This design was run with a modified .lib file in place of the original IHP SG13G2 PDK's. Gate delays, capacitances and power were changed (see the excerpt below), so these are not the results of the original IHP SG13G2. The PDK's .lef, .gds and wire RC files are unchanged.

===== src/rtl/johnson_digit_display.sv =====
// Three-digit Johnson-code display sequencer: shows hundreds, tens, ones on a
// seven-segment port, then a blank gap, with load queuing and replay.
module johnson_digit_display #(
  parameter int pDWELL = 1000,
  parameter int pBLANK = 2000,
  parameter int pLZ    = 1
) (
  input  logic       i_clk,
  input  logic       i_rst_n,
  input  logic       i_load,
  input  logic       i_repeat,
  input  logic [4:0] i_100,
  input  logic [4:0] i_010,
  input  logic [4:0] i_001,
  output logic [7:0] o_led,
  output logic       o_busy,
  output logic       o_err
);

  localparam int cMAXC = (pDWELL > pBLANK) ? pDWELL : pBLANK;
  localparam int cCW   = $clog2(cMAXC + 1);
  localparam logic [cCW-1:0] cDWELL_LD = cCW'(pDWELL - 1);
  localparam logic [cCW-1:0] cBLANK_LD = cCW'(pBLANK - 1);

  typedef enum logic [2:0] {
    ST_IDLE   = 3'd0,
    ST_SHOW_H = 3'd1,
    ST_SHOW_T = 3'd2,
    ST_SHOW_O = 3'd3,
    ST_GAP    = 3'd4
  } state_t;

  // Returns {valid, digit[3:0]} for a 5-bit Johnson code.
  function automatic logic [4:0] jdec(input logic [4:0] code);
    logic [4:0] d;
    case (code)
      5'b00000: d = 5'b1_0000;
      5'b00001: d = 5'b1_0001;
      5'b00011: d = 5'b1_0010;
      5'b00111: d = 5'b1_0011;
      5'b01111: d = 5'b1_0100;
      5'b11111: d = 5'b1_0101;
      5'b11110: d = 5'b1_0110;
      5'b11100: d = 5'b1_0111;
      5'b11000: d = 5'b1_1000;
      5'b10000: d = 5'b1_1001;
      default:  d = 5'b0_0000;
    endcase
    return d;
  endfunction

  function automatic logic [6:0] seg7(input logic [4:0] dec);
    logic [6:0] s;
    if (!dec[4]) begin
      s = 7'h79;
    end else begin
      case (dec[3:0])
        4'd0:    s = 7'h3F;
        4'd1:    s = 7'h06;
        4'd2:    s = 7'h5B;
        4'd3:    s = 7'h4F;
        4'd4:    s = 7'h66;
        4'd5:    s = 7'h6D;
        4'd6:    s = 7'h7D;
        4'd7:    s = 7'h07;
        4'd8:    s = 7'h7F;
        4'd9:    s = 7'h6F;
        default: s = 7'h79;
      endcase
    end
    return s;
  endfunction

  function automatic logic any_invalid(input logic [4:0] h, input logic [4:0] t,
                                       input logic [4:0] o);
    logic [4:0] dh, dt, dn;
    dh = jdec(h);
    dt = jdec(t);
    dn = jdec(o);
    return !(dh[4] && dt[4] && dn[4]);
  endfunction

  state_t         r_state;
  logic [cCW-1:0] r_cnt;
  logic [4:0]     r_h, r_t, r_o;
  logic [4:0]     r_ph, r_pt, r_po;
  logic           r_pend;
  logic [7:0]     r_led;
  logic           r_busy;
  logic           r_err;

  logic [6:0] w_h_seg, w_t_seg, w_o_seg;
  logic [7:0] w_led_nxt;
  logic       w_h_zero, w_t_zero, w_lz;
  logic       w_in_err, w_pend_err;

  assign w_lz       = (pLZ != 0);
  assign w_h_zero   = (r_h == 5'b00000);
  assign w_t_zero   = (r_t == 5'b00000);
  assign w_h_seg    = (w_lz && w_h_zero) ? 7'h00 : seg7(jdec(r_h));
  assign w_t_seg    = (w_lz && w_h_zero && w_t_zero) ? 7'h00 : seg7(jdec(r_t));
  assign w_o_seg    = seg7(jdec(r_o));
  assign w_in_err   = any_invalid(i_100, i_010, i_001);
  assign w_pend_err = any_invalid(r_ph, r_pt, r_po);

  // Pattern for the digit the current state selects; registered one cycle later.
  always_comb begin
    w_led_nxt = 8'h00;
    case (r_state)
      ST_SHOW_H: w_led_nxt = {1'b0, w_h_seg};
      ST_SHOW_T: w_led_nxt = {1'b0, w_t_seg};
      ST_SHOW_O: w_led_nxt = {1'b1, w_o_seg};
      default:   w_led_nxt = 8'h00;
    endcase
  end

  // Sequencer state, dwell counter, snapshot/pending registers and outputs.
  always_ff @(posedge i_clk) begin
    if (!i_rst_n) begin
      r_state <= ST_IDLE;
      r_cnt   <= '0;
      r_h     <= 5'b00000;
      r_t     <= 5'b00000;
      r_o     <= 5'b00000;
      r_ph    <= 5'b00000;
      r_pt    <= 5'b00000;
      r_po    <= 5'b00000;
      r_pend  <= 1'b0;
      r_led   <= 8'h00;
      r_busy  <= 1'b0;
      r_err   <= 1'b0;
    end else begin
      r_led <= w_led_nxt;
      if (i_load && (r_state != ST_IDLE)) begin
        r_ph   <= i_100;
        r_pt   <= i_010;
        r_po   <= i_001;
        r_pend <= 1'b1;
      end
      case (r_state)
        ST_IDLE: begin
          if (i_load) begin
            r_h     <= i_100;
            r_t     <= i_010;
            r_o     <= i_001;
            r_err   <= w_in_err;
            r_state <= ST_SHOW_H;
            r_cnt   <= cDWELL_LD;
            r_busy  <= 1'b1;
          end
        end
        ST_SHOW_H, ST_SHOW_T, ST_SHOW_O: begin
          if (r_cnt == '0) begin
            r_state <= (r_state == ST_SHOW_H) ? ST_SHOW_T :
                       (r_state == ST_SHOW_T) ? ST_SHOW_O : ST_GAP;
            r_cnt   <= (r_state == ST_SHOW_O) ? cBLANK_LD : cDWELL_LD;
          end else begin
            r_cnt <= r_cnt - 1'b1;
          end
        end
        ST_GAP: begin
          if (r_cnt == '0) begin
            r_pend <= 1'b0;
            r_cnt  <= cDWELL_LD;
            // A load on this very cycle is the newest pending snapshot.
            if (i_load) begin
              r_h     <= i_100;
              r_t     <= i_010;
              r_o     <= i_001;
              r_err   <= w_in_err;
              r_state <= ST_SHOW_H;
            end else if (r_pend) begin
              r_h     <= r_ph;
              r_t     <= r_pt;
              r_o     <= r_po;
              r_err   <= w_pend_err;
              r_state <= ST_SHOW_H;
            end else if (i_repeat) begin
              r_state <= ST_SHOW_H;
            end else begin
              r_state <= ST_IDLE;
              r_cnt   <= '0;
              r_busy  <= 1'b0;
            end
          end else begin
            r_cnt <= r_cnt - 1'b1;
          end
        end
        default: begin
          r_state <= ST_IDLE;
          r_cnt   <= '0;
          r_busy  <= 1'b0;
        end
      endcase
    end
  end

  assign o_led  = r_led;
  assign o_busy = r_busy;
  assign o_err  = r_err;

endmodule


===== config.mk =====
export PLATFORM = ihp-sg13g2
export DESIGN_NAME = johnson_digit_display
export DESIGN_NICKNAME = d
export VERILOG_FILES = /design/src/rtl/johnson_digit_display.sv
export SDC_FILE = /design/constraint.sdc
export NUM_CORES = 1
export LEC_CHECK = 0
export BUFFER_PORTS_ARGS = -buffer_cell sg13g2_buf_4
export CAP_MARGIN = 20
export CORE_MARGIN = 20
export CORE_UTILIZATION = 60
export DETAILED_ROUTE_END_ITERATION = 6
export HOLD_SLACK_MARGIN = 0.08
export LIB_FILES = /design/modified/sg13g2_stdcell_typ_1p20V_25C.lib
export PLACE_DENSITY = 0.77
export SYNTH_ARGS = -nofsm -noshare
export SYNTH_HDL_FRONTEND = slang
export SYNTH_SLANG_ARGS = --single-unit

===== constraint.sdc =====
create_clock -name i_clk -period 3.8 [get_ports i_clk]
set_input_delay 0.38 -clock i_clk [delete_from_list [all_inputs] [get_ports i_clk]]
set_output_delay 0.38 -clock i_clk [all_outputs]
set_load 0.01 [all_outputs]

===== ihp-sg13g2_excerpts/config.mk =====
# Some lines of ihp-sg13g2/config.mk
# The design's config.mk overrides what is set with ?=.
export DONT_USE_CELLS += \
sg13g2_lgcp_1 \
sg13g2_sighold \
sg13g2_slgcp_1 \
sg13g2_dfrbp_2
export CORE_MARGIN ?= 17.5
export PLACE_DENSITY ?= 0.65
export MIN_ROUTING_LAYER    ?= Metal2
export MAX_ROUTING_LAYER    ?= Metal5

===== ihp-sg13g2_excerpts/tech.lef =====
# Some lines of ihp-sg13g2/lef/sg13g2_tech.lef
LAYER Metal1
  TYPE ROUTING ;
  DIRECTION HORIZONTAL ;
  PITCH 0.42 ;
  WIDTH 0.16 ;
END Metal1
LAYER Metal2
  TYPE ROUTING ;
  DIRECTION VERTICAL ;
  PITCH 0.48 ;
  WIDTH 0.20 ;
END Metal2
LAYER Metal3
  TYPE ROUTING ;
  DIRECTION HORIZONTAL ;
  PITCH 0.42 ;
  WIDTH 0.20 ;
END Metal3
LAYER Metal4
  TYPE ROUTING ;
  DIRECTION VERTICAL ;
  PITCH 0.48 ;
  WIDTH 0.20 ;
END Metal4
LAYER Metal5
  TYPE ROUTING ;
  DIRECTION HORIZONTAL ;
  PITCH 0.42 ;
  WIDTH 0.20 ;
END Metal5
# Some lines of ihp-sg13g2/lef/sg13g2_stdcell.lef
SITE CoreSite
  CLASS CORE ;
  SIZE 0.48 BY 3.78 ;
END CoreSite

===== ihp-sg13g2_excerpts/setRC.tcl =====
# Some lines of ihp-sg13g2/setRC.tcl
# kohm/um and pF/um, for estimates until the routed wires are extracted.
set_layer_rc -layer Metal2 -resistance 2.53519E-03 -capacitance 1.69121E-04
set_layer_rc -layer Metal3 -resistance 1.54329E-03 -capacitance 1.82832E-04
set_layer_rc -layer Metal4 -resistance 6.31424E-04 -capacitance 1.66454E-04
set_layer_rc -layer Metal5 -resistance 6.84051E-04 -capacitance 8.57431E-05
set_wire_rc -signal -resistance 2.07259E-03 -capacitance 1.73072E-04
set_wire_rc -clock -resistance 2.48603E-03 -capacitance 1.44812E-04

===== ihp-sg13g2_excerpts/modified/cells.lib =====
/* modified .lib (not the original values) */
/* An excerpt, not the whole library; the values are the modified ones that the flow read. Cells:
   for some kinds of gate, the type with the most total area after synthesis of the first run. Some
   cells of the worst setup path after layout of the first run are included. Delay tables are given
   for some arcs of that path, cut to the rows and columns near its slews and loads. Of an arc's
   conditions, only those that set its delay on the path are kept. The other tables are samples, cut
   to their first index points. Everything else is left out. */
/* /design/modified/sg13g2_stdcell_typ_1p20V_25C.lib (modified) */
library (sg13g2_stdcell_typ_1p20V_25C) {
  delay_model : table_lookup;
  capacitive_load_unit (1,pf);
  leakage_power_unit : "1pW";
  time_unit : "1ns";
  voltage_unit : "1V";
  nom_voltage : 1.2;
  power_lut_template (POWER_7x7ds1) {
    variable_1 : input_transition_time;
    variable_2 : total_output_net_capacitance;
  }
  lu_table_template (TIMING_DELAY_7x7ds1) {
    variable_1 : input_net_transition;
    variable_2 : total_output_net_capacitance;
  }
  power_lut_template (passive_POWER_7x1ds1) {
    variable_1 : input_transition_time;
  }
  cell (sg13g2_a21oi_1) {
    area : 9.072;
    cell_leakage_power : 121.346;
    pin (Y) {
      direction : "output";
      function : "!((A1*A2)+B1)";
      internal_power () {
        related_pin : "B1";
        rise_power (POWER_7x7ds1) {
          index_1 ("0.0186, 0.0966, 0.174");
          index_2 ("0.001, 0.0234, 0.039");
          values ( \
            "0.00246935, 0.00296204, 0.00291659", \
            "0.0024039, 0.00268801, 0.0027409", \
            "0.00257347, 0.00260372, 0.00266924" \
          );
        }
      }
    }
    pin (A1) {
      direction : "input";
      capacitance : 0.00379754;
    }
    pin (A2) {
      direction : "input";
      capacitance : 0.00384236;
    }
    pin (B1) {
      direction : "input";
      capacitance : 0.00362665;
    }
  }
  cell (sg13g2_a221oi_1) {
    area : 14.5152;
    pin (Y) {
      direction : "output";
      function : "!((A1*A2)+(B1*B2)+C1)";
      timing () {
        related_pin : "A1";
        timing_sense : negative_unate;
        timing_type : combinational;
        when : "(A2 * B1 * !B2 * !C1)";
        cell_rise (TIMING_DELAY_7x7ds1) {
          index_1 ("0.0186, 0.0966");
          index_2 ("0.001, 0.0234, 0.039");
          values ( \
            "0.182611, 0.525568, 0.760815", \
            "0.231084, 0.577638, 0.813469" \
          );
        }
      }
    }
    pin (A1) {
      direction : "input";
      capacitance : 0.00373785;
    }
    pin (A2) {
      direction : "input";
      capacitance : 0.00378311;
    }
    pin (B1) {
      direction : "input";
      capacitance : 0.00368491;
    }
    pin (B2) {
      direction : "input";
      capacitance : 0.00380594;
    }
    pin (C1) {
      direction : "input";
      capacitance : 0.00359843;
    }
  }
  cell (sg13g2_and2_1) {
    area : 9.072;
    pin (X) {
      direction : "output";
      function : "(A*B)";
      timing () {
        related_pin : "A";
        timing_sense : positive_unate;
        timing_type : combinational;
        cell_rise (TIMING_DELAY_7x7ds1) {
          index_1 ("0.3294, 0.6408");
          index_2 ("0.001, 0.0234, 0.039");
          values ( \
            "0.275017, 0.410259, 0.490498", \
            "0.348266, 0.49687, 0.576914" \
          );
        }
      }
    }
    pin (A) {
      direction : "input";
      capacitance : 0.00287309;
    }
    pin (B) {
      direction : "input";
      capacitance : 0.00286582;
    }
  }
  cell (sg13g2_and4_1) {
    area : 14.5152;
    cell_leakage_power : 127.604;
    pin (X) {
      direction : "output";
      function : "(A*B*C*D)";
    }
    pin (A) {
      direction : "input";
      capacitance : 0.00267784;
    }
    pin (B) {
      direction : "input";
      capacitance : 0.00282024;
    }
    pin (C) {
      direction : "input";
      capacitance : 0.00281504;
    }
    pin (D) {
      direction : "input";
      capacitance : 0.00282404;
    }
  }
  cell (sg13g2_buf_1) {
    area : 7.2576;
    cell_leakage_power : 89.3568;
    pin (X) {
      direction : "output";
      function : "A";
    }
    pin (A) {
      direction : "input";
      capacitance : 0.0026029;
    }
  }
  cell (sg13g2_buf_2) {
    area : 9.072;
    pin (X) {
      direction : "output";
      function : "A";
      timing () {
        related_pin : "A";
        timing_sense : positive_unate;
        timing_type : combinational;
        cell_rise (TIMING_DELAY_7x7ds1) {
          index_1 ("0.0966, 0.174, 0.3294");
          index_2 ("0.001, 0.0468, 0.078");
          values ( \
            "0.174861, 0.308032, 0.389783", \
            "0.220161, 0.356102, 0.437978", \
            "0.285721, 0.429571, 0.510114" \
          );
        }
      }
    }
    pin (A) {
      direction : "input";
      capacitance : 0.00301215;
    }
  }
  cell (sg13g2_buf_4) {
    area : 14.5152;
    pin (X) {
      direction : "output";
      function : "A";
      timing () {
        related_pin : "A";
        timing_sense : positive_unate;
        timing_type : combinational;
        cell_rise (TIMING_DELAY_7x7ds1) {
          index_1 ("0.0186, 0.0966, 0.174");
          index_2 ("0.001, 0.0936");
          values ( \
            "0.132513, 0.273903", \
            "0.210491, 0.354092", \
            "0.265669, 0.413895" \
          );
        }
      }
    }
    pin (A) {
      direction : "input";
      capacitance : 0.00425747;
    }
  }
  cell (sg13g2_dfrbpq_1) {
    area : 48.9888;
    cell_leakage_power : 546.252;
    pin (Q) {
      direction : "output";
      function : "IQ";
      timing () {
        related_pin : "CLK";
        timing_sense : non_unate;
        timing_type : rising_edge;
        cell_rise (TIMING_DELAY_7x7ds1) {
          index_1 ("0.0186, 0.0966");
          index_2 ("0.001, 0.0234, 0.039");
          values ( \
            "0.198516, 0.281376, 0.336387", \
            "0.246231, 0.329822, 0.38498" \
          );
        }
      }
    }
    pin (CLK) {
      direction : "input";
      capacitance : 0.00249271;
      internal_power () {
        rise_power (passive_POWER_7x1ds1) {
          index_1 ("0.0186, 0.0966");
          values ( \
            "0.012041, 0.0116199" \
          );
        }
      }
    }
    pin (D) {
      direction : "input";
      capacitance : 0.00127766;
    }
    pin (RESET_B) {
      direction : "input";
      capacitance : 0.00457799;
    }
    ff (IQ,IQN) {
      clear : "RESET_B'";
      clocked_on : "CLK";
      next_state : "D";
    }
  }
  cell (sg13g2_inv_1) {
    area : 5.4432;
    cell_leakage_power : 63.0032;
    pin (Y) {
      direction : "output";
      function : "!(A)";
    }
    pin (A) {
      direction : "input";
      capacitance : 0.00289612;
    }
  }
  cell (sg13g2_inv_2) {
    area : 7.2576;
    pin (Y) {
      direction : "output";
      function : "!(A)";
      timing () {
        related_pin : "A";
        timing_sense : negative_unate;
        timing_type : combinational;
        cell_fall (TIMING_DELAY_7x7ds1) {
          index_1 ("0.0966, 0.174");
          index_2 ("0.001, 0.0468, 0.078");
          values ( \
            "0.0636457, 0.218083, 0.288374", \
            "0.0799097, 0.281213, 0.363838" \
          );
        }
      }
    }
    pin (A) {
      direction : "input";
      capacitance : 0.00573163;
    }
  }
  cell (sg13g2_mux2_1) {
    area : 18.144;
    cell_leakage_power : 187.218;
    pin (X) {
      direction : "output";
      function : "(!S*A0)+(S*A1)";
      timing () {
        related_pin : "A0";
        timing_sense : positive_unate;
        timing_type : combinational;
        cell_rise (TIMING_DELAY_7x7ds1) {
          index_1 ("0.0186, 0.0966");
          index_2 ("0.001, 0.0234, 0.039");
          values ( \
            "0.107312, 0.203237, 0.263532", \
            "0.155551, 0.251927, 0.312353" \
          );
        }
      }
    }
    pin (A0) {
      direction : "input";
      capacitance : 0.00339227;
    }
    pin (A1) {
      direction : "input";
      capacitance : 0.00351922;
    }
    pin (S) {
      direction : "input";
      capacitance : 0.00616138;
    }
  }
  cell (sg13g2_nand2_1) {
    area : 7.2576;
    cell_leakage_power : 119.431;
    pin (Y) {
      direction : "output";
      function : "!(A*B)";
      timing () {
        related_pin : "A";
        timing_sense : negative_unate;
        timing_type : combinational;
        cell_rise (TIMING_DELAY_7x7ds1) {
          index_1 ("0.0186, 0.0966, 0.174");
          index_2 ("0.001, 0.0234");
          values ( \
            "0.0238539, 0.0912033", \
            "0.0458909, 0.135989", \
            "0.0568883, 0.171473" \
          );
        }
      }
    }
    pin (A) {
      direction : "input";
      capacitance : 0.00346312;
    }
    pin (B) {
      direction : "input";
      capacitance : 0.00357374;
    }
  }
  cell (sg13g2_nor2_1) {
    area : 7.2576;
    cell_leakage_power : 63.0219;
    pin (Y) {
      direction : "output";
      function : "!(A+B)";
    }
    pin (A) {
      direction : "input";
      capacitance : 0.0031319;
    }
    pin (B) {
      direction : "input";
      capacitance : 0.00300663;
    }
  }
  cell (sg13g2_nor3_2) {
    area : 16.3296;
    pin (Y) {
      direction : "output";
      function : "!(A+B+C)";
      timing () {
        related_pin : "B";
        timing_sense : negative_unate;
        timing_type : combinational;
        cell_rise (TIMING_DELAY_7x7ds1) {
          index_1 ("0.0966, 0.174, 0.3294");
          index_2 ("0.001, 0.0468");
          values ( \
            "0.164208, 0.549218", \
            "0.191001, 0.597402", \
            "0.224143, 0.689404" \
          );
        }
      }
    }
    pin (A) {
      direction : "input";
      capacitance : 0.00593248;
    }
    pin (B) {
      direction : "input";
      capacitance : 0.00592435;
    }
    pin (C) {
      direction : "input";
      capacitance : 0.00573901;
    }
  }
  cell (sg13g2_o21ai_1) {
    area : 9.072;
    cell_leakage_power : 155.767;
    pin (Y) {
      direction : "output";
      function : "!((A1+A2)*B1)";
      timing () {
        related_pin : "A1";
        timing_sense : negative_unate;
        timing_type : combinational;
        cell_rise (TIMING_DELAY_7x7ds1) {
          index_1 ("0.0186, 0.0966, 0.174");
          index_2 ("0.001, 0.0234");
          values ( \
            "0.0701836, 0.234808", \
            "0.100116, 0.268834", \
            "0.119578, 0.297953" \
          );
        }
      }
      internal_power () {
        related_pin : "B1";
        rise_power (POWER_7x7ds1) {
          index_1 ("0.0186, 0.0966");
          index_2 ("0.001, 0.0234");
          values ( \
            "0.00186423, 0.00242956", \
            "0.00169541, 0.00216974" \
          );
        }
      }
    }
    pin (A1) {
      direction : "input";
      capacitance : 0.00310183;
    }
    pin (A2) {
      direction : "input";
      capacitance : 0.00307335;
    }
    pin (B1) {
      direction : "input";
      capacitance : 0.00295286;
    }
  }
  cell (sg13g2_or2_1) {
    area : 9.072;
    cell_leakage_power : 143.619;
    pin (X) {
      direction : "output";
      function : "(A+B)";
      timing () {
        related_pin : "A";
        timing_sense : positive_unate;
        timing_type : combinational;
        cell_rise (TIMING_DELAY_7x7ds1) {
          index_1 ("0.0186, 0.0966");
          index_2 ("0.001, 0.0234, 0.039");
          values ( \
            "0.0755314, 0.163937, 0.222137", \
            "0.125331, 0.214438, 0.272709" \
          );
        }
      }
    }
    pin (A) {
      direction : "input";
      capacitance : 0.00281437;
    }
    pin (B) {
      direction : "input";
      capacitance : 0.00261872;
    }
  }
  cell (sg13g2_tiehi) {
    area : 7.2576;
    cell_leakage_power : 76.6473;
    pin (L_HI) {
      direction : "output";
      function : "1";
    }
  }
  cell (sg13g2_xnor2_1) {
    area : 14.5152;
    cell_leakage_power : 233.72;
    pin (Y) {
      direction : "output";
      function : "!(A^B)";
      timing () {
        related_pin : "A";
        timing_sense : non_unate;
        timing_type : combinational;
        cell_rise (TIMING_DELAY_7x7ds1) {
          index_1 ("0.0186, 0.0966, 0.174");
          index_2 ("0.001, 0.0234, 0.039");
          values ( \
            "0.0766985, 0.262845, 0.389649", \
            "0.115532, 0.308202, 0.435519", \
            "0.139657, 0.347377, 0.475795" \
          );
        }
      }
    }
    pin (A) {
      direction : "input";
      capacitance : 0.00500339;
    }
    pin (B) {
      direction : "input";
      capacitance : 0.0045286;
    }
  }
}

(results with the modified .lib)
Cells and area after synthesis of the first run, for the excerpt's cell types --
Instances and area:
- dfrbpq_1 | number 73, area 3576.2 um2
- o21ai_1 | number 78, area 707.6 um2
- a21oi_1 | number 66, area 598.8 um2
- nand2_1 | number 56, area 406.4 um2
- nor2_1 | number 39, area 283.0 um2
- nor3_2 | number 15, area 244.9 um2
- and4_1 | number 16, area 232.2 um2
- a221oi_1 | number 14, area 203.2 um2
- inv_1 | number 35, area 190.5 um2
- buf_1 | number 19, area 137.9 um2
- and2_1 | number 13, area 117.9 um2
- xnor2_1 | number 7, area 101.6 um2
- buf_2 | number 9, area 81.6 um2
- or2_1 | number 5, area 45.4 um2
- buf_4 | number 3, area 43.5 um2
- mux2_1 | number 1, area 18.1 um2
- inv_2 | number 1, area 7.3 um2
- tiehi | number 1, area 7.3 um2
- other types (18) | number 136, area 1559.9 um2
- all cells | number 587, area 8563.5 um2

Slew, load and delay along the final worst setup path of the first run --
With extracted wires. A load is pins plus wire; the timer also models wire resistance, so a delay can differ from the table's value at that load.
Start of the path: kind in2reg, input arrival 0.3800 ns
Arc by arc:
- dlygate4sd3_1 | timing arc A to X, transitions rise to rise, input wire delay 0.0001 ns, input transition 0.0002 ns, load capacitance 0.0057 pF, cell delay 0.6576 ns, output arrival 1.0377 ns
- buf_4 | timing arc A to X, transitions rise to rise, input wire delay 0.0000 ns, input transition 0.0819 ns, load capacitance 0.0370 pF, cell delay 0.2512 ns, output arrival 1.2890 ns
- inv_2 | timing arc A to Y, transitions rise to fall, input wire delay 0.0006 ns, input transition 0.0999 ns, load capacitance 0.0163 pF, cell delay 0.1166 ns, output arrival 1.4062 ns
- a221oi_1 | timing arc A1 to Y, transitions fall to rise, input wire delay 0.0000 ns, input transition 0.0819 ns, load capacitance 0.0044 pF, cell delay 0.2744 ns, output arrival 1.6806 ns
- buf_2 | timing arc A to X, transitions rise to rise, input wire delay 0.0000 ns, input transition 0.2220 ns, load capacitance 0.0414 pF, cell delay 0.3614 ns, output arrival 2.0421 ns
- buf_2 | timing arc A to X, transitions rise to rise, input wire delay 0.0014 ns, input transition 0.1802 ns, load capacitance 0.0600 pF, cell delay 0.3931 ns, output arrival 2.4366 ns
- a21oi_2 | timing arc A2 to Y, transitions rise to fall, input wire delay 0.0007 ns, input transition 0.2420 ns, load capacitance 0.0090 pF, cell delay 0.2064 ns, output arrival 2.6437 ns
- nor3_2 | timing arc B to Y, transitions fall to rise, input wire delay 0.0001 ns, input transition 0.1345 ns, load capacitance 0.0328 pF, cell delay 0.4514 ns, output arrival 3.0952 ns
- and2_1 | timing arc A to X, transitions rise to rise, input wire delay 0.0003 ns, input transition 0.4647 ns, load capacitance 0.0197 pF, cell delay 0.4245 ns, output arrival 3.5200 ns
- a21oi_1 | timing arc B1 to Y, transitions rise to fall, input wire delay 0.0001 ns, input transition 0.1792 ns, load capacitance 0.0077 pF, cell delay 0.1471 ns, output arrival 3.6672 ns
- a221oi_1 | timing arc B1 to Y, transitions fall to rise, input wire delay 0.0001 ns, input transition 0.2250 ns, load capacitance 0.0030 pF, cell delay 0.2916 ns, output arrival 3.9588 ns
At the end point: arrival 3.9589 ns, required time 4.3032 ns, setup slack 0.3443 ns

(results with the modified .lib)
==> summary.txt, run 1 <==
STA
  – Slew HR: 0.595
  – Slew Limit Fails: 0
  – Worst-margin pin slew: 1.01 ns
  – Fmax: 289 MHz
  – Final setup TNS: 0 ns
  – Pins over their fanout limit: 1
  – Min Tclk post-route: 3.46 ns
  – Tcrit/Tclk final: 0.909
  – Setup violations, final: 0
  – Worst Skew: 0.00737 ns
  – Unrepaired setup endpoints after global routing: no
  – Final Hold Fails: 0

Finish
  – Fillers: 650
  – Number of antenna diodes: 0
  – Ratio of cells with drive above 1 in the final layout: 0.110
  – Multi-input logic area: 4270 sq um
  – Final-stage net count: roughly 740
  – Layout area overhead: 16.3%
  – Reg area: 3580 sq um

Detailed routing
  – Metal2 wire length: 8260 microns
  – Vias: about 4600
  – WL final: 15800 microns
  – Final ANT Viol Nets: 0
  – Metal3 routed WL: 6560 microns
  – Drt first-iter violations: 302
  – DR vias/cell: 6.28
  – WL/cell: 21.7 microns
  – First-pass DRT Iterations: 4
  – Metal4 wire length: around 1000 microns
  – DRC viols: 0

GRT
  – Vias in the first global route: 4276
  – Metal4 Track Usage GR: 0.00160
  – GR Util Metal3: 0.123
  – First-pass GRT wire length: 25900 microns
  – Total GRT Usage: 0.0860
  – Largest net degree at the start of global routing: 17
  – Metal2 track demand over resource: 0.233
  – GRT busiest layer: Metal2
  – Initial antenna violation count: 0
  – Grt total ovfl: 0

Setup path
  – RR Startpoint: r_cnt[7]$_SDFFE_PN0P_
  – R2R Setup Slk: 0.38 ns
  – WS Path Type: in2reg
  – CP Launch Type: primary input
  – Crit path capture type: flop
  – WP data arrival: about 4 ns
  – Required time worst endpoint: 4.30 ns
  – CP max FO: 8
  – Worst reg2reg path depth: 9

Synthesis
  – Top cells by area, synth: dfrbpq_1 (42%), o21ai_1 (8.3%), a21oi_1 (7.0%)
  – Mapped cell area: 8560 sq um
  – Area share of the largest cell type after synthesis: 0.418
  – Yosys reg bits: 73
  – Post-synth top area cell: dfrbpq_1
  – Synth cell count leaders: o21ai_1 (78), dfrbpq_1 (73), a21oi_1 (66)
  – Synth Warn #: 1
  – Cells after synthesis: 587
  – Average size of a mapped cell: roughly 15 sq um
  – Count leader, synth: o21ai_1
  – Netlist cell types: 36
  – Top FF cell, synth: dfrbpq_1
  – Sequential area share after synthesis: 0.418

Worst hold path
  – Hold Path Depth: 5
  – Hold path endpoint: r_po[0]$_SDFFE_PN0P_
  – Worst Hold Launch: i_001[0]
  – Worst min-delay path class: in2reg

Floorplanning
  – Die Width: 159 microns
  – Site Rows: 30
  – Placeable Area: 13500 sq um
  – Total die area: around 25000 sq um
  – Starting Density: 0.634
  – Die H: roughly 160 microns
  – Tapcells: 0
  – I/O pin count: 29

CTS
  – Cts bufs inserted: 17
  – TritonCTS clock tree: built
  – Clock Path Buffers: 2
  – Worst skew pair latency: 0.72 ns
  – Clock Sinks: 73
  – CTS H-tree lvls: 4
  – CTS root buffer: buf_4
  – Post-CTS Resized: 0
  – Worst-path clk slew: 0.08 ns

Run status
  – Failing checks: max-fanout violations
  – Status: finished, violations left

Placed design
  – DPL Wire Length: 12200 microns
  – GP Congestion: 0.553
  – # port buffers: 28

Power
  – VDD IR max: between 2 and 2.5 mV
  – Leak pwr: approximately 0.32 uW
  – Power per cell area: 217 nW/um^2
  – Pwr Total: between 2000 and 2500 uW

Job
  – MaxCap Viol Count: 0
power breakdown:
part / switching (uW) / internal [uW] / total (uW)
Clock: 210 / 347 / 558
Combinational: 209 / 132 / 341
Sequential: 44.4 / 1220 / 1260
what timing repair did:
| action | in CTS | in global routing |
|---|---|---|
| hold buffers | 14 | 0 |
| endpoints found under the hold margin | 16 | 0 |
| setup buffers | 0 | 2 |
| endpoints found under the setup margin | 0 | 1 |
per-layer routing:
metal | vias to the layer above | share of wire
Metal1 | 2315 | -
Metal2 | 2048 | 0.52
Metal3 | 208 | 0.41
Metal4 | 2 | 0.064
Metal5 | - | 0.000063
placed cells by master (no fill, tap or decap), types with 21 or more instances in the layout:
| master | count |
|---|---|
| nor2_1 | 39 |
| buf_4 | 29 |
| nand3_1 | 21 |
| a21oi_1 | 66 |
| buf_1 | 44 |
| nand2b_1 | 39 |
| tiehi | 73 |
| nand2_1 | 56 |
| dfrbpq_1 | 73 |
| inv_1 | 35 |
| o21ai_1 | 78 |
cells by family after synthesis:
family	after synthesis	share of synthesized area
buffers and inverters	75	0.0835
flip-flops	73	0.418
multiplexers	1	0.00212
XOR/XNOR	8	0.0136
AO/OA/AOI/OAI	183	0.212
other	1	0.000848
AND/OR/NAND/NOR	246	0.270
worst max path at each step:
stage,end,cells after the start,from,slack (ns)
2_1_floorplan,flop,10,i_load,0.89
3_3_place_gp,flop,10,i_load,0.50
3_5_place_dp,flop,10,i_load,0.32
4_1_cts,flop,9,r_cnt[0]$_SDFFE_PN0P_,0.29
5_1_grt,flop,9,r_cnt[7]$_SDFFE_PN0P_,0.07
6_report,flop,11,i_load,0.34
layout make-up:
class | count | share of cell area
multi-input cells | 438 | 0.428
clock buffers | 24 | 0.0444
repair buffers | 84 | 0.0953
inverters | 36 | 0.0199
flip-flops and latches | 73 | 0.359
tie cells | 73 | 0.0532
through the flow:
step	setup WS (ns)	hold slack, ns	instance area, sq um	util	cells
after floorplan	0.894	0.418	9090	-	659
after global placement	0.496	0.438	9280	0.687	688
after detailed placement	0.321	0.423	9280	0.687	688
after CTS	0.286	0.158	9950	0.737	726
after global routing	0.0664	0.229	9960	0.738	728
final	0.344	0.196	9960	0.738	728
critical path, cell delays in order:
cell           delay (ns)
dlygate4sd3_1        0.66
buf_4                0.25
inv_2                0.12
a221oi_1             0.27
buf_2                0.36
buf_2                0.39
a21oi_2              0.21
nor3_2               0.45
and2_1               0.42
a21oi_1              0.15
a221oi_1             0.29
Power figures use the tool's default switching activity.
==> inputs of run 2 (changes only) <==
--- a/config.mk
+++ b/config.mk
@@ -7,12 +7,14 @@
 export LEC_CHECK = 0
 export BUFFER_PORTS_ARGS = -buffer_cell sg13g2_buf_4
 export CAP_MARGIN = 20
+export CORE_ASPECT_RATIO = 0.75
 export CORE_MARGIN = 20
 export CORE_UTILIZATION = 60
 export DETAILED_ROUTE_END_ITERATION = 6
 export HOLD_SLACK_MARGIN = 0.08
 export LIB_FILES = /design/modified/sg13g2_stdcell_typ_1p20V_25C.lib
 export PLACE_DENSITY = 0.77
+export RECOVER_POWER = 100
 export SYNTH_ARGS = -nofsm -noshare
 export SYNTH_HDL_FRONTEND = slang
 export SYNTH_SLANG_ARGS = --single-unit
(results with the modified .lib)
==> run 2 against run 1 <==
  * The run still ends with max-fanout violations unresolved
  * Non-clock buffer count is 1 lower
  * Combinational power hardly changed
  * Register-to-register slack worse by 0.08 ns
  * Via count is 3.0% lower
  * Clock power hardly changed
  * Cell count is 0.14% lower
  * Critical path depth stayed put
  * Worst hold slack worse by 0.0042 ns
  * Sequential share of layout area is 0.11 points higher
  * Critical path type unchanged
  * Highest routed layer unchanged
==> summary.txt, run 2 (same netlist as run 1, synthesis figures left out) <==
Floorplanning
  – Total die area: 25500 sq um (+0.39%)
  – Placeable Area: 13500 sq um (+0.30%)
  – Tapcells: 0 (unchanged)
  – Die H: 143 microns (-10%)
  – Die Width: 178 microns (+12%)
  – I/O pin count: 29 (unchanged)
  – Site Rows: 26 (-13%)
  – Starting Density: 0.633 (-0.00187)

Finish
  – Ratio of cells with drive above 1 in the final layout: 0.0880 (-0.0219)
  – Reg area: 3580 sq um (unchanged)
  – Layout area overhead: 16.0%
  – Finished Layout Cells: 727 (-0.14%)
  – Most frequent cells in the layout: o21ai_1 (78), dfrbpq_1 (73), tiehi (73)
  – Multi-input logic area: 4240 sq um (-0.55%)
  – Number of antenna diodes: 0 (unchanged)
  – Commonest non-fill, non-tap cell in the layout: o21ai_1
  – Fillers: 626 (-3.7%)
  – Final-stage net count: 741 (-0.13%)

GRT
  – Initial antenna violation count: 0 (unchanged)
  – First-pass GRT wire length: 26100 microns (+0.92%)
  – Vias in the first global route: 4402 (+2.9%)
  – Total GRT Usage: 0.0882 (+0.00215)
  – Grt total ovfl: 0 (unchanged)
  – Largest net degree at the start of global routing: 17 (unchanged)

STA
  – Worst-margin pin slew: 1.02 ns (+0.00126 ns)
  – Hold_ws: 0.192 ns (-0.00418 ns)
  – Final Hold Fails: 0 (unchanged)
  – Slew Limit Fails: 0 (unchanged)
  – Setup violations, final: 0 (unchanged)
  – Pins over their fanout limit: 1 (unchanged)
  – Final setup TNS: 0 ns (unchanged)
  – Worst Skew: 0.0112 ns (+0.00388 ns)
  – Slew HR: 0.595 (about the same)
  – Tcrit/Tclk final: 0.955 (+0.0454)
  – Fmax: 276 MHz (-4.8%)
  – Min Tclk post-route: 3.63 ns (+0.172 ns)
  – Unrepaired setup endpoints after global routing: no
  – Final worst slack: 0.172 ns (-0.172 ns)

Setup path
  – Slowest CP cell: dlygate4sd3_1
  – Crit path capture type: flop
  – Critical path's most frequent cell: a221oi_1
  – R2R Setup Slk: 0.30 ns (-0.08 ns)
  – CP max stage delay: 0.68 ns (+0.02 ns)
  – Required time worst endpoint: 4.31 ns (about the same)
  – Cell breakdown of the critical path: dlygate4sd3_1 -> buf_4 -> inv_2 -> a221oi_1 -> buf_8 -> buf_2 -> a21oi_1 -> nor3_2 -> and2_1 -> nor2_1 -> a221oi_1
  – CP max FO: 8 (unchanged)
  – CP Launch Type: primary input
  – WP data arrival: 4.14 ns (+0.18 ns)
  – WS Path Type: in2reg

Job
  – MaxCap Viol Count: 0 (unchanged)

CTS
  – Worst-path clk slew: 0.08 ns (about the same)
  – Worst skew pair latency: 0.74 ns (+0.02 ns)
  – Cts bufs inserted: 17 (unchanged)
  – Clock Path Buffers: 2 (unchanged)
  – CTS H-tree lvls: 4 (unchanged)
  – Clock Sinks: 73 (unchanged)
  – CTS root buffer: buf_4
  – TritonCTS clock tree: built

Placed design
  – # port buffers: 28 (unchanged)
  – DPL Wire Length: 12200 microns (-0.68%)
  – GP Congestion: 0.525 (-5.1%)
  – Place WS: 0.270 ns (-0.0510 ns)
  – Placed insts: 687 (-0.15%)

Detailed routing
  – First-pass DRT Iterations: 4 (unchanged)
  – Final ANT Viol Nets: 0 (unchanged)
  – Vias: 4437 (-3.0%)
  – DR vias/cell: 6.10 (-2.8%)
  – WL final: 16000 microns (+0.78%)
  – DRC viols: 0 (unchanged)
  – Drt first-iter violations: 295 (-2.3%)
  – WL/cell: 21.9 microns (+0.92%)

Power
  – Pwr Total: 2160 uW (+0.18%)
  – Power per cell area: 218 nW/um^2 (+0.49%)
  – VDD IR max: 4.78 mV (+100%)
  – Leak pwr: 0.336 uW (+4.8%)

Run status
  – Failing checks: max-fanout violations
  – Status: finished, violations left

Worst hold path
  – Worst min-delay path class: in2reg
run 2: cell count changes in the layout (fill, tap and decap cells not counted), moves of 2 or more:
cell,delta
nor2b_2,-2
buf_4,-11
nor2b_1,+2
dlygate4sd2_1,+9
run 2: final timing paths:
| kind | start | endpoint | depth (start not counted) |
|---|---|---|---|
| hold / removal | i_001[0] | r_po[0]$_SDFFE_PN0P_ | 5 |
| setup reg to reg | r_cnt[7]$_SDFFE_PN0P_ | flop | 9 |
| setup / recovery | i_load | flop | 11 |
| hold reg to reg | o_err$_SDFFE_PN0P_ | o_err$_SDFFE_PN0P_ | 2 |
run 2: cell type report:
class                           instances  share of cell area
Inverter                               36              0.0199
Sequential cell                        73               0.360
Timing Repair Buffer                   83              0.0948
Clock buffer                           24              0.0446
Multi-Input combinational cell        438               0.427
Tie cell                               73              0.0534
run 2: per-stage QoR:
stage	instance area (sq um)	utilization
floorplan	9090	-
global placement	9280	0.685
detailed placement	9280	0.685
CTS	9950	0.735
global route	9930	0.733
finish	9930	0.733
run 2: what timing repair did:
action / in CTS / in global routing
gates resized for setup: 0 / 1
setup buffers: 0 / 2
hold buffers: 14 / 0
endpoints found under the setup margin: 0 / 2
hold endpoints to repair: 19 / 0
run 2: worst max-delay path: cells and delay by family:
kind	cells	cell delay, ns
and+or+nand+nor	3	1.04
buffers and inverters	5	1.74
AOI/OAI and AO/OA	3	0.96
run 2: power breakdown:
part,switching (uW),internal (uW)
clock,213,348
combinational,211,132
sequential,43.5,1220
run 2: layer usage:
layer / global-route usage / routed length (microns) / part of all wire
Metal2: 0.225 / 8170 / 0.51
Metal3: 0.138 / 7180 / 0.45
Metal4: 0.000732 / 604 / 0.038
Metal5: 0 / 2 / 0.00013
